<file path="src/rtl/deser_pkg.sv">
// Shared constants and state encoding for the sixteen-bit serial deserializer.
package deser_pkg;

  localparam int FRAME_LEN = 16;
  localparam int CNT_W     = 4;

  typedef enum logic [1:0] {
    ST_IDLE    = 2'b00,
    ST_RECV    = 2'b01,
    ST_HOLD    = 2'b10,
    ST_ILLEGAL = 2'b11
  } state_e;

endpackage

</file>
<file path="src/rtl/sixteen_bit_deserializer_if.sv">
// Serial input, word output and status bundle of the deserializer.
interface sixteen_bit_deserializer_if;

  logic        serial_in;
  logic        ss;
  logic        data_ack;
  logic [15:0] data_word;
  logic        data_valid;
  logic        frame_error;
  logic        overrun;
  logic        busy;
  logic [1:0]  state_q;

  modport master (
    output serial_in, ss, data_ack,
    input  data_word, data_valid, frame_error, overrun, busy, state_q
  );

  modport slave (
    input  serial_in, ss, data_ack,
    output data_word, data_valid, frame_error, overrun, busy, state_q
  );

endinterface

</file>
<file path="src/rtl/deser_bit_counter.sv">
// 4-bit frame bit counter with synchronous clear, enable and terminal-count flag.
module deser_bit_counter
  import deser_pkg::*;
(
  input  logic clock,
  input  logic resetn,
  input  logic clr_i,
  input  logic en_i,
  output logic tc_o
);

  logic [CNT_W-1:0] count_q;
  logic [CNT_W-1:0] count_d;

  always_comb begin
    count_d = count_q;
    if (clr_i)
      count_d = '0;
    else if (en_i)
      count_d = count_q + 1'b1;  // wraps to 0 after the last bit of a frame
  end

  always_ff @(posedge clock or negedge resetn) begin
    if (!resetn)
      count_q <= '0;
    else
      count_q <= count_d;
  end

  assign tc_o = (count_q == CNT_W'(FRAME_LEN - 1));

endmodule

</file>
<file path="src/rtl/sixteen_bit_deserializer.sv">
// Framed LSB-first serial-to-16-bit deserializer with valid/ack word handoff.
// Optional sticky overrun flag enabled by DESER_OVERRUN_EN.
module sixteen_bit_deserializer
  import deser_pkg::*;
(
  input  logic                         clock,
  input  logic                         resetn,
  sixteen_bit_deserializer_if.slave    bus
);

  state_e      state_q, state_d;
  logic [15:0] shift_q, shift_d;
  logic [15:0] data_word_q, data_word_d;
  logic        data_valid_q, data_valid_d;
  logic        frame_error_q;
  logic        busy_q;

  logic        cnt_clr, shift_en, complete, abort;
  logic        cnt_tc;

  deser_bit_counter u_cnt (
    .clock  (clock),
    .resetn (resetn),
    .clr_i  (cnt_clr),
    .en_i   (shift_en),
    .tc_o   (cnt_tc)
  );

  always_ff @(posedge clock or negedge resetn) begin
    if (!resetn)
      state_q <= ST_IDLE;
    else
      state_q <= state_d;
  end

  always_comb begin
    state_d = ST_IDLE;
    case (state_q)
      ST_IDLE: state_d = bus.ss ? ST_IDLE : ST_RECV;
      ST_RECV: begin
        if (bus.ss)
          state_d = ST_IDLE;
        else if (cnt_tc)
          state_d = ST_HOLD;
        else
          state_d = ST_RECV;
      end
      ST_HOLD: state_d = bus.ss ? ST_IDLE : ST_HOLD;
      default: state_d = ST_IDLE;
    endcase
  end

  always_comb begin
    cnt_clr  = 1'b0;
    shift_en = 1'b0;
    complete = 1'b0;
    abort    = 1'b0;
    case (state_q)
      ST_IDLE: cnt_clr = 1'b1;
      ST_RECV: begin
        if (bus.ss) begin
          abort = 1'b1;
        end else begin
          shift_en = 1'b1;
          complete = cnt_tc;
        end
      end
      default: ;
    endcase
  end

  always_comb begin
    shift_d      = shift_en ? {bus.serial_in, shift_q[15:1]} : shift_q;
    data_word_d  = complete ? shift_d : data_word_q;
    data_valid_d = data_valid_q;
    // A completion on the ack edge keeps valid high for the new word
    if (complete)
      data_valid_d = 1'b1;
    else if (bus.data_ack && data_valid_q)
      data_valid_d = 1'b0;
  end

  always_ff @(posedge clock or negedge resetn) begin
    if (!resetn) begin
      shift_q       <= '0;
      data_word_q   <= '0;
      data_valid_q  <= 1'b0;
      frame_error_q <= 1'b0;
      busy_q        <= 1'b0;
    end else begin
      shift_q       <= shift_d;
      data_word_q   <= data_word_d;
      data_valid_q  <= data_valid_d;
      frame_error_q <= abort;
      busy_q        <= (state_d == ST_RECV);
    end
  end

`ifdef DESER_OVERRUN_EN
  logic overrun_q;

  always_ff @(posedge clock or negedge resetn) begin
    if (!resetn)
      overrun_q <= 1'b0;
    else if (complete && data_valid_q && !bus.data_ack)
      overrun_q <= 1'b1;
  end

  assign bus.overrun = overrun_q;
`else
  assign bus.overrun = 1'b0;
`endif

  assign bus.data_word   = data_word_q;
  assign bus.data_valid  = data_valid_q;
  assign bus.frame_error = frame_error_q;
  assign bus.busy        = busy_q;
  assign bus.state_q     = state_q;

endmodule

</file>
<file path="src/flat_wrapper.sv">
// flat-port wrapper written by rule: the top's interface ports become plain ports
module sixteen_bit_deserializer_flat import deser_pkg::*;
  (clock, resetn, bus_serial_in, bus_ss, bus_data_ack, bus_data_word, bus_data_valid, bus_frame_error, bus_overrun, bus_busy, bus_state_q);
  sixteen_bit_deserializer_if bus_i ();
  input  logic clock;
  input  logic resetn;
  input wire logic [$bits(bus_i.serial_in)-1:0] bus_serial_in;
  input wire logic [$bits(bus_i.ss)-1:0] bus_ss;
  input wire logic [$bits(bus_i.data_ack)-1:0] bus_data_ack;
  output wire logic [$bits(bus_i.data_word)-1:0] bus_data_word;
  output wire logic [$bits(bus_i.data_valid)-1:0] bus_data_valid;
  output wire logic [$bits(bus_i.frame_error)-1:0] bus_frame_error;
  output wire logic [$bits(bus_i.overrun)-1:0] bus_overrun;
  output wire logic [$bits(bus_i.busy)-1:0] bus_busy;
  output wire logic [$bits(bus_i.state_q)-1:0] bus_state_q;
  assign bus_i.serial_in = bus_serial_in;
  assign bus_i.ss = bus_ss;
  assign bus_i.data_ack = bus_data_ack;
  assign bus_data_word = bus_i.data_word;
  assign bus_data_valid = bus_i.data_valid;
  assign bus_frame_error = bus_i.frame_error;
  assign bus_overrun = bus_i.overrun;
  assign bus_busy = bus_i.busy;
  assign bus_state_q = bus_i.state_q;
  sixteen_bit_deserializer u_core (.clock(clock), .resetn(resetn), .bus(bus_i));
endmodule
</file>
<file path="config.mk">
export PLATFORM = asap7
export DESIGN_NAME = sixteen_bit_deserializer_flat
export DESIGN_NICKNAME = d
export VERILOG_FILES = /design/src/rtl/deser_pkg.sv /design/src/rtl/sixteen_bit_deserializer_if.sv /design/src/rtl/deser_bit_counter.sv /design/src/rtl/sixteen_bit_deserializer.sv /design/src/flat_wrapper.sv
export SDC_FILE = /design/constraint.sdc
export NUM_CORES = 1
export LEC_CHECK = 0
export BUFFER_PORTS_ARGS = -buffer_cell BUFx2_ASAP7_75t_R
export CAP_MARGIN = 15
export CORE_ASPECT_RATIO = 2
export CORE_MARGIN = 2.5
export CORE_UTILIZATION = 55
export CORNER = TC
export CTS_CLUSTER_DIAMETER = 25
export CTS_CLUSTER_SIZE = 30
export DETAILED_ROUTE_END_ITERATION = 6
export PLACE_DENSITY = 0.78
export SLEW_MARGIN = 20
export SYNTH_ARGS = -nofsm -noshare
export SYNTH_HDL_FRONTEND = slang
export SYNTH_SLANG_ARGS = --single-unit
</file>
<file path="constraint.sdc">
# times in ps, capacitances in fF
create_clock -name clock -period 330 [get_ports clock]
set_input_delay 16.5 -clock clock [delete_from_list [all_inputs] [get_ports clock]]
set_output_delay 16.5 -clock clock [all_outputs]
set_load 5 [all_outputs]
</file>
==> results of run 1 <==
[layer usage]
| layer | up-vias | routed length, µm | track usage |
|---|---|---|---|
| M1 | 695 | - | - |
| M2 | 1048 | 164 | 0.0820 |
| M3 | 97 | 296 | 0.0964 |
| M4 | 17 | 55 | 0.0209 |
| M5 | 0 | 16 | 0.0143 |
| M6 | 0 | 0 | 0 |
| M7 | - | 0 | 0 |
[critical path, cell delays in order (launching register included)]
cell,delay [ps]
DFFASRHQNx1,83
OR5x1,80
BUFx3,41
OR4x2,47
OA21x2,19
[placed cells by master (no fill, tap or decap)]
cell and n:
DFFASRHQNx1 39, AND3x1 3, AND4x1 16, OAI21x1 1, OA21x2 16, BUFx10 1, OA211x2 1, OR5x1 1
INVx3 1, AOI21x1 16, BUFx8 1, OR2x2 2, OR4x1 10, INVx1 42, TIEHIx1 39, NOR2x1 3
BUFx2 33, TIELOx1 1, AND5x1 2, OR4x2 6, OR3x1 2, AO21x1 4, AO221x1 1, NOR3x2 1
BUFx3 5
[sequential cells by signal, indices dropped and copies added, names as in the netlist]
| signal | count |
|---|---|
| u_core.bus.data_valid | 1 |
| u_core.bus.data_word | 16 |
| u_core.bus.frame_error | 1 |
| u_core.bus.state_q | 2 |
| u_core.shift_q | 15 |
| u_core.u_cnt.count_q | 4 |
[where the power goes]
part	switching, W	leakage [nW]	internal [W]
Combinational	0.0000339	13.4	0.0000206
Sequential	0.0000170	6.85	0.000131
Clock	0.0000473	0.964	0.0000395
Total	0.0000982	21.2	0.000191
[cell type report]
class / instances / area, µm² / area share
tie cells: 40 / 1.75 / 0.0532
multi-input cells: 85 / 9.10 / 0.277
inverters: 42 / 1.84 / 0.0559
repair buffers: 33 / 2.48 / 0.0754
flip-flops and latches: 39 / 14.8 / 0.450
clock buffers: 7 / 0.744 / 0.0226
clock inverters: 1 / 0.0729 / 0.00222
well taps: 72 / 2.10 / 0.0639
[per-stage QoR]
step | instance area (µm²) | setup slack [ps] | hold slack [ps] | total power (W) | cells
floorplan | 29.1 | 83.9 | -4.66 | 0.000193 | 222
global placement | 31.8 | 63.3 | 43.9 | 0.000205 | 308
detailed placement | 31.8 | 58.7 | 44.8 | 0.000206 | 308
CTS | 32.9 | 54.3 | 3.50 | 0.000290 | 319
global route | 32.9 | 47.7 | 2.17 | 0.000298 | 319
finish | 32.9 | 53.4 | 2.61 | 0.000289 | 319
[how the worst max path moves through the flow]
stage                             from                       end  slack (ps)  depth (start not counted)
4_1_cts        u_core.u_cnt.count_q[0]   u_core.bus.data_word[9]          54                          4
6_report       u_core.u_cnt.count_q[0]  u_core.bus.data_word[11]          53                          4
3_5_place_dp   u_core.u_cnt.count_q[0]   u_core.bus.data_word[9]          59                          4
2_1_floorplan    u_core.bus.state_q[0]   u_core.bus.data_word[0]          84                          5
5_1_grt        u_core.u_cnt.count_q[0]  u_core.bus.data_word[11]          48                          4
3_3_place_gp   u_core.u_cnt.count_q[0]  u_core.bus.data_word[15]          63                          4
[cells by family after synthesis]
logic type / count (synthesis) / synth area share
other cells: 2 / 0.00319
buf+inv: 58 / 0.126
flops: 39 / 0.539
simple gates: 46 / 0.177
compound gates: 39 / 0.154
[what timing repair did]
item / in CTS / in global routing
gates resized for setup: 0 / 0
endpoints found under the hold margin: 40 / 0
hold buffers: 3 / 0
==> impl_metrics.env, run 1 <==
export IMPL_outcome="complete, no violations"
export IMPL_fillCellCount=281
export IMPL_worstPathRequired_ps=381
export IMPL_postSynthCellCount=184
export IMPL_seq_area_frac_synth=0.539
export IMPL_start_util=0.574
export IMPL_clk_path_buf_depth=2
export IMPL_initialDrtViolationCount=74
export IMPL_yosysTopAreaCellShare=0.539
export IMPL_insertion_delay_ps=54
export IMPL_syn2layout_area_growth_pct=19.8
export IMPL_drv_slew=0
export IMPL_hold_viol_final=0
export IMPL_vias=1857
export IMPL_setup_violations=0
export IMPL_p_leak_nw=21.2
export IMPL_cts_root_buf="BUFx2"
export IMPL_track_usage=0.0443
export IMPL_ioPinCount=27
export IMPL_die_area_um2=150
export IMPL_timing_rr_start="u_core.u_cnt.count_q[0]"
export IMPL_syn_avg_cell_area_um2=0.149
export IMPL_grt_overflow=0
export IMPL_endpoint_kind="register"
export IMPL_gp_congestion=0.481
export IMPL_finalCritPeriodShare=0.838
export IMPL_dieHeight_um=15.0
export IMPL_n_antenna_cell=0
export IMPL_grt_pass1_vias=1753
export IMPL_tns_ps=0
export IMPL_ys_types=25
export IMPL_synth_largest_area_cell="DFFASRHQNx1"
export IMPL_cts_tree="built"
export IMPL_arrival_ps=328
export IMPL_vias_per_cell=5.82
export IMPL_yosys_top_cells_count="INVx1 (42), DFFASRHQNx1 (39), AND4x1 (16), AOI21x1 (16), OA21x2 (16)"
export IMPL_yosys_warnings=1
export IMPL_min_period_ps=277
export IMPL_skew_ps=5.27
export IMPL_core_area_um2=47.8
export IMPL_drc=0
export IMPL_clock_sinks=39
export IMPL_async_flop_share=1.00
export IMPL_min_path_type="in2async"
export IMPL_cts_max_level=2
export IMPL_cts_buffers_inserted=5
export IMPL_yosys_top_cells_area="DFFASRHQNx1 (54%), AOI21x1 (6.8%), INVx1 (6.7%)"
export IMPL_drive_gt1_frac=0.271
export IMPL_routedWlPerCell_um=1.67
export IMPL_clock_fmax_ghz=3.62
export IMPL_relSlewSlack=0.466
export IMPL_wl_um=532
export IMPL_r2r_setup_slack_ps=53
export IMPL_cts_setup_buffers=0
export IMPL_drtPass1Iterations=2
export IMPL_ys_seq_elements=39
export IMPL_grt_pass1_wl_um=864
export IMPL_path_class="reg2reg"
export IMPL_yosysMostFrequentCell="INVx1"
export IMPL_clk_pin_slew_ps=38
export IMPL_die_x_um=9.99
export IMPL_syn_area_um2=27.4
export IMPL_tightest_slew_ps=171
export IMPL_cellPowerDensity_nw_per_um2=8810
export IMPL_final_nets=251
export IMPL_rr_endpoint="u_core.bus.data_word[11]"
export IMPL_rsz0062_at_grt="false"
export IMPL_worst_path_max_fanout=11
export IMPL_io_buffers=25
export IMPL_ant_nets=0
export IMPL_rows=36
export IMPL_ys_flop_type="DFFASRHQNx1"
export IMPL_grt_max_degree=40
export IMPL_maxCapViolCount=0
export IMPL_r2r_cells=4
export IMPL_post_route_util=0.688
export IMPL_ir_drop_mv=3.44
export IMPL_place_hpwl_um=385
export IMPL_cp_start_kind="register"
No activity file was read; power rests on OpenSTA's default activity.
==> run 2, diff against run 1 <==
Settings changed: ABC_AREA from default to 1, CORE_UTILIZATION 55 to 52, PLACE_DENSITY 0.78 to 0.77.
Clock period 330 ps to 235 ps, I/O delays scaled along.
==> impl_metrics.env, run 2 <==
export IMPL_vias_per_cell=5.31
export IMPL_path_class="reg2out"
export IMPL_crit_path_max_incr_delay_ps=75
export IMPL_tightest_slew_ps=171
export IMPL_final_common_cell="OAI21x1"
export IMPL_relSlewSlack=0.466
export IMPL_grt_overflow=0
export IMPL_core_area_um2=48.8
export IMPL_dieHeight_um=15.2
export IMPL_yosysTopAreaCellShare=0.548
export IMPL_worst_path_max_fanout=15
export IMPL_wl_um=472
export IMPL_ys_seq_elements=39
export IMPL_cts_resized=0
export IMPL_clk_pin_slew_ps=37
export IMPL_ioPinCount=27
export IMPL_yosysMostFrequentCell="OAI21x1"
export IMPL_cts_buffers_inserted=5
export IMPL_worstPathRequired_ps=223
export IMPL_ant_nets=0
export IMPL_drv_slew=0
export IMPL_track_usage=0.0403
export IMPL_syn_avg_cell_area_um2=0.159
export IMPL_die_area_um2=153
export IMPL_gp_congestion=0.490
export IMPL_setup_violations=0
export IMPL_yosys_top_cells_area="DFFASRHQNx1 (55%), OAI21x1 (19%), AO21x1 (5.2%)"
export IMPL_io_buffers=25
export IMPL_ir_drop_mv=7.71
export IMPL_die_x_um=10.1
export IMPL_grt_pass1_wl_um=804
export IMPL_grt_max_degree=40
export IMPL_drive_gt1_frac=0.255
export IMPL_min_period_ps=226
export IMPL_n_antenna_cell=0
export IMPL_ys_flop_type="DFFASRHQNx1"
export IMPL_tns_ps=0
export IMPL_clock_fmax_ghz=4.43
export IMPL_drc=0
export IMPL_insertion_delay_ps=53
export IMPL_async_flop_share=1.00
export IMPL_routedWlPerCell_um=1.48
export IMPL_syn_area_um2=27.0
export IMPL_cp_start_kind="register"
export IMPL_vias=1694
export IMPL_worst_path_max_delay_cell="DFFASRHQNx1"
export IMPL_p_leak_nw=22.7
export IMPL_fillCellCount=275
export IMPL_ys_types=25
export IMPL_finalCritPeriodShare=0.961
export IMPL_maxCapViolCount=0
export IMPL_outcome="complete, no violations"
export IMPL_seq_area_frac_synth=0.548
export IMPL_arrival_ps=214
export IMPL_largest_register_ffs=16
export IMPL_cts_tree="built"
export IMPL_clk_path_buf_depth=2
export IMPL_final_cell_mix="OAI21x1 (43), DFFASRHQNx1 (39), TIEHIx1 (39)"
export IMPL_cts_max_level=2
export IMPL_start_util=0.553
export IMPL_path_cells="INVx3, BUFx3, BUFx2"
export IMPL_postSynthCellCount=170
export IMPL_final_nets=251
export IMPL_syn2layout_area_growth_pct=25.5
export IMPL_cts_root_buf="BUFx2"
export IMPL_grt_pass1_vias=1645
export IMPL_place_hpwl_um=355
export IMPL_drtPass1Iterations=3
export IMPL_whs_ps=6.26
export IMPL_rows=36
export IMPL_cellPowerDensity_nw_per_um2=11000
export IMPL_min_path_type="in2reg"
export IMPL_hold_viol_final=0
export IMPL_initialDrtViolationCount=32
export IMPL_skew_ps=5.64
export IMPL_rsz0062_at_grt="false"
export IMPL_endpoint_kind="primary output"
export IMPL_seqCellArea_um2=14.8
export IMPL_synth_largest_area_cell="DFFASRHQNx1"
export IMPL_clock_sinks=39
export IMPL_multi_input_area_um2=9.71
export IMPL_yosys_warnings=1
export IMPL_yosys_top_cells_count="OAI21x1 (43), DFFASRHQNx1 (39), INVx1 (27)"
[run 2: path summary, 6_finish.rpt]
check | from | endpoint | slack (ps) | cells past startpoint
worst max-delay path | u_core.bus.state_q[0] | bus_state_q[0] | 9 | 3
worst min-delay path | bus_data_ack | u_core.bus.data_valid | 6 | 5
worst max register to register | u_core.u_cnt.count_q[2] | u_core.u_cnt.count_q[3] | 11 | 5
worst min register to register | u_core.shift_q[1] | u_core.bus.data_word[0] | 54 | 1
max in group asynchronous | resetn | u_core.bus.state_q[0] | 181 | 3
min in group asynchronous | resetn | u_core.bus.data_valid | 11 | 3
[run 2: cell families after synthesis]
kind of cell              synth area share
and+or+nand+nor                     0.0875
buffers and inverters               0.0891
DFF                                  0.548
xor gates and xnor gates           0.00594
other                              0.00324
AOI/OAI and AO/OA                    0.266
[run 2: per-layer routing]
layer,up-vias,global-route usage,routed length [µm]
M1,652,-,-
M3,88,0.0862,259
M2,936,0.0779,149
M6,0,0,0
M4,18,0.0187,45
M5,0,0.0125,18
M7,-,0,0
[run 2: stage by stage]
stage / instances / worst slack (ps) / utilization / instance area [µm²] / total power, W
CTS: 318 / 6.91 / 0.692 / 33.8 / 0.000373
global placement: 302 / 18.2 / 0.663 / 32.4 / 0.000255
global route: 319 / 0.0448 / 0.694 / 33.9 / 0.000385
finish: 319 / 9.26 / 0.694 / 33.9 / 0.000372
detailed placement: 302 / 14.1 / 0.663 / 32.4 / 0.000256
floorplan: 208 / 0.0833 / - / 28.7 / 0.000239
[run 2: cell type report]
class                           count  share of cell area
Sequential cell                    39               0.437
Clock inverter                      1             0.00215
Inverter                           30              0.0422
Timing Repair Buffer               41              0.0969
Tap cell                           72              0.0620
Tie cell                           40              0.0517
Clock buffer                        7              0.0220
Multi-Input combinational cell     89               0.287
[run 2: worst max-delay path, delay by kind of cell, from the launching register on]
| kind | cells | cell delay [ps] |
|---|---|---|
| flops | 1 | 75 |
| buf+inv | 3 | 86 |
[run 2: power by group]
group / internal [W] / switching (W)
clock network: 0.0000554 / 0.0000629
registers: 0.000156 / 0.0000242
logic: 0.0000337 / 0.0000401
total: 0.000245 / 0.000127
[run 2: timing repair]
item                                   CTS  global route
setup buffers                            1             0
hold buffers                             7             1
setup endpoints to repair                2             0
endpoints found under the hold margin   43             1
==> run 3, diff against run 2 <==
==> constraint.sdc (replaced) <==
# times in ps, capacitances in fF
create_clock -name clock -period 235 [get_ports clock]
set_input_delay 35.25 -clock clock [delete_from_list [all_inputs] [get_ports clock]]
set_output_delay 35.25 -clock clock [all_outputs]
set_load 5 [all_outputs]
==> impl_metrics.env, run 3 (same netlist as run 2, synthesis figures left out) <==
export IMPL_drv_slew=0
export IMPL_largest_register_ffs=16
export IMPL_grt_pass1_vias=1616
export IMPL_clk_pin_slew_ps=37
export IMPL_start_util=0.553
export IMPL_cts_root_buf="BUFx2"
export IMPL_final_common_cell="OAI21x1"
export IMPL_post_route_util=0.694
export IMPL_rsz0062_at_grt="false"
export IMPL_vias_per_cell=5.40
export IMPL_worstPathRequired_ps=200
export IMPL_die_area_um2=153
export IMPL_cts_buffers_inserted=5
export IMPL_crit_path_max_incr_delay_ps=75
export IMPL_vias=1700
export IMPL_tightest_slew_ps=183
export IMPL_relSlewSlack=0.427
export IMPL_netSwitchingFraction=0.342
export IMPL_grt_max_degree=40
export IMPL_worst_path_max_fanout=15
export IMPL_grt_overflow=0
export IMPL_outcome="complete, no violations"
export IMPL_min_path_type="in2async"
export IMPL_final_nets=247
export IMPL_io_buffers=25
export IMPL_wl_um=473
export IMPL_seq_power_share=0.483
export IMPL_p_int_w=0.000245
export IMPL_core_area_um2=48.8
export IMPL_p_comb_frac=0.199
export IMPL_power_frac_clock=0.318
export IMPL_path_cells="INVx3, BUFx12f, BUFx4f"
export IMPL_maxCapViolCount=0
export IMPL_routedWlPerCell_um=1.50
export IMPL_clock_fmax_ghz=4.41
export IMPL_insertion_delay_ps=53
export IMPL_ioPinCount=27
export IMPL_cp_start_kind="register"
export IMPL_fin_ws_ps=8.46
export IMPL_drtPass1Iterations=2
export IMPL_endpoint_kind="primary output"
export IMPL_final_cell_mix="OAI21x1 (43), DFFASRHQNx1 (39), TIEHIx1 (39)"
export IMPL_path_class="reg2out"
export IMPL_tns_ps=0
export IMPL_clock_sinks=39
export IMPL_ant_nets=0
export IMPL_dieHeight_um=15.2
export IMPL_skew_ps=5.71
export IMPL_arrival_ps=191
export IMPL_hold_viol_final=0
export IMPL_setup_violations=0
export IMPL_place_inst=302
export IMPL_die_x_um=10.1
export IMPL_dp_slack_ps=14.1
export IMPL_cts_max_level=2
export IMPL_track_usage=0.0400
export IMPL_ir_drop_mv=7.72
export IMPL_finalCritPeriodShare=0.964
export IMPL_min_period_ps=227
export IMPL_drc=0
export IMPL_syn2layout_area_growth_pct=25.4
export IMPL_fillCellCount=280
export IMPL_p_switching_w=0.000127
export IMPL_p_total_w=0.000373
export IMPL_drive_gt1_frac=0.243
export IMPL_cts_tree="built"
export IMPL_cellPowerDensity_nw_per_um2=11000
export IMPL_p_leak_nw=22.9
export IMPL_worst_path_max_delay_cell="DFFASRHQNx1"
export IMPL_n_antenna_cell=0
export IMPL_rows=36
export IMPL_gp_congestion=0.490
export IMPL_initialDrtViolationCount=35
export IMPL_grt_pass1_wl_um=796
export IMPL_final_cells=315
export IMPL_place_hpwl_um=355
export IMPL_clk_path_buf_depth=2
## run 3: cell types whose count changed in the layout (fill, tap and decap cells not counted)
cell,change
BUFx2,-7
BUFx4f,+2
BUFx12f,+1
## run 3: critical path, delay by kind of cell, from the launching register on
family / cells / cell delay (ps)
flops: 1 / 75
buf+inv: 3 / 61
## run 3: area by class of cell
cell class,count,area [µm²],area share
clock buffer,7,0.744,0.0220
clock inverter,1,0.0729,0.00215
sequential,39,14.8,0.437
multi-input combinational,89,9.71,0.287
inverter,30,1.43,0.0422
timing repair buffer,37,3.27,0.0965
tap,72,2.10,0.0620
tie,40,1.75,0.0517
## run 3: power groups by stage
stage	Combinational (W)	Clock (W)	Sequential [W]
2_1_floorplan	0.0000560	0	0.000183
3_3_place_gp	0.0000698	0	0.000185
6_report	0.0000742	0.000118	0.000180
3_5_place_dp	0.0000704	0	0.000185
5_1_grt	0.0000786	0.000125	0.000182
4_1_cts	0.0000728	0.000119	0.000180
## run 3: per-stage QoR
| step | hold slack (ps) | cell area (µm²) |
|---|---|---|
| floorplan | 14.1 | 28.7 |
| global placement | 48.5 | 32.4 |
| detailed placement | 48.7 | 32.4 |
| CTS | 8.84 | 33.6 |
| global route | 6.95 | 33.9 |
| finish | 0.741 | 33.9 |
## run 3: path summary, 6_finish.rpt
path                                    startpoint                 endpoint  slack (ps)  cells past startpoint
setup / recovery             u_core.bus.state_q[0]                 bus_busy           8                      3
hold / removal                              resetn    u_core.bus.data_valid         0.7                      1
setup reg to reg           u_core.u_cnt.count_q[2]  u_core.u_cnt.count_q[3]          11                      5
hold reg to reg                  u_core.shift_q[1]  u_core.bus.data_word[0]          53                      1
max in group asynchronous                   resetn       u_core.shift_q[15]         184                      1
min in group clock                    bus_data_ack    u_core.bus.data_valid          15                      4
## run 3: metal layers
layer / track usage / vias up / wire length, µm
M6: 0 / 0 / 0
M3: 0.0858 / 87 / 264
M4: 0.0187 / 19 / 42
M1: - / 644 / -
M2: 0.0771 / 950 / 151
M7: 0 / - / 0
M5: 0.0120 / 0 / 15
## run 3: what timing repair did
item / 4_1_cts / 5_1_grt
gates cloned: 0 / 0
hold buffers: 3 / 0
setup endpoints to repair: 2 / 2
hold endpoints to repair: 2 / 0
gates resized for setup: 4 / 3
setup buffers: 1 / 1
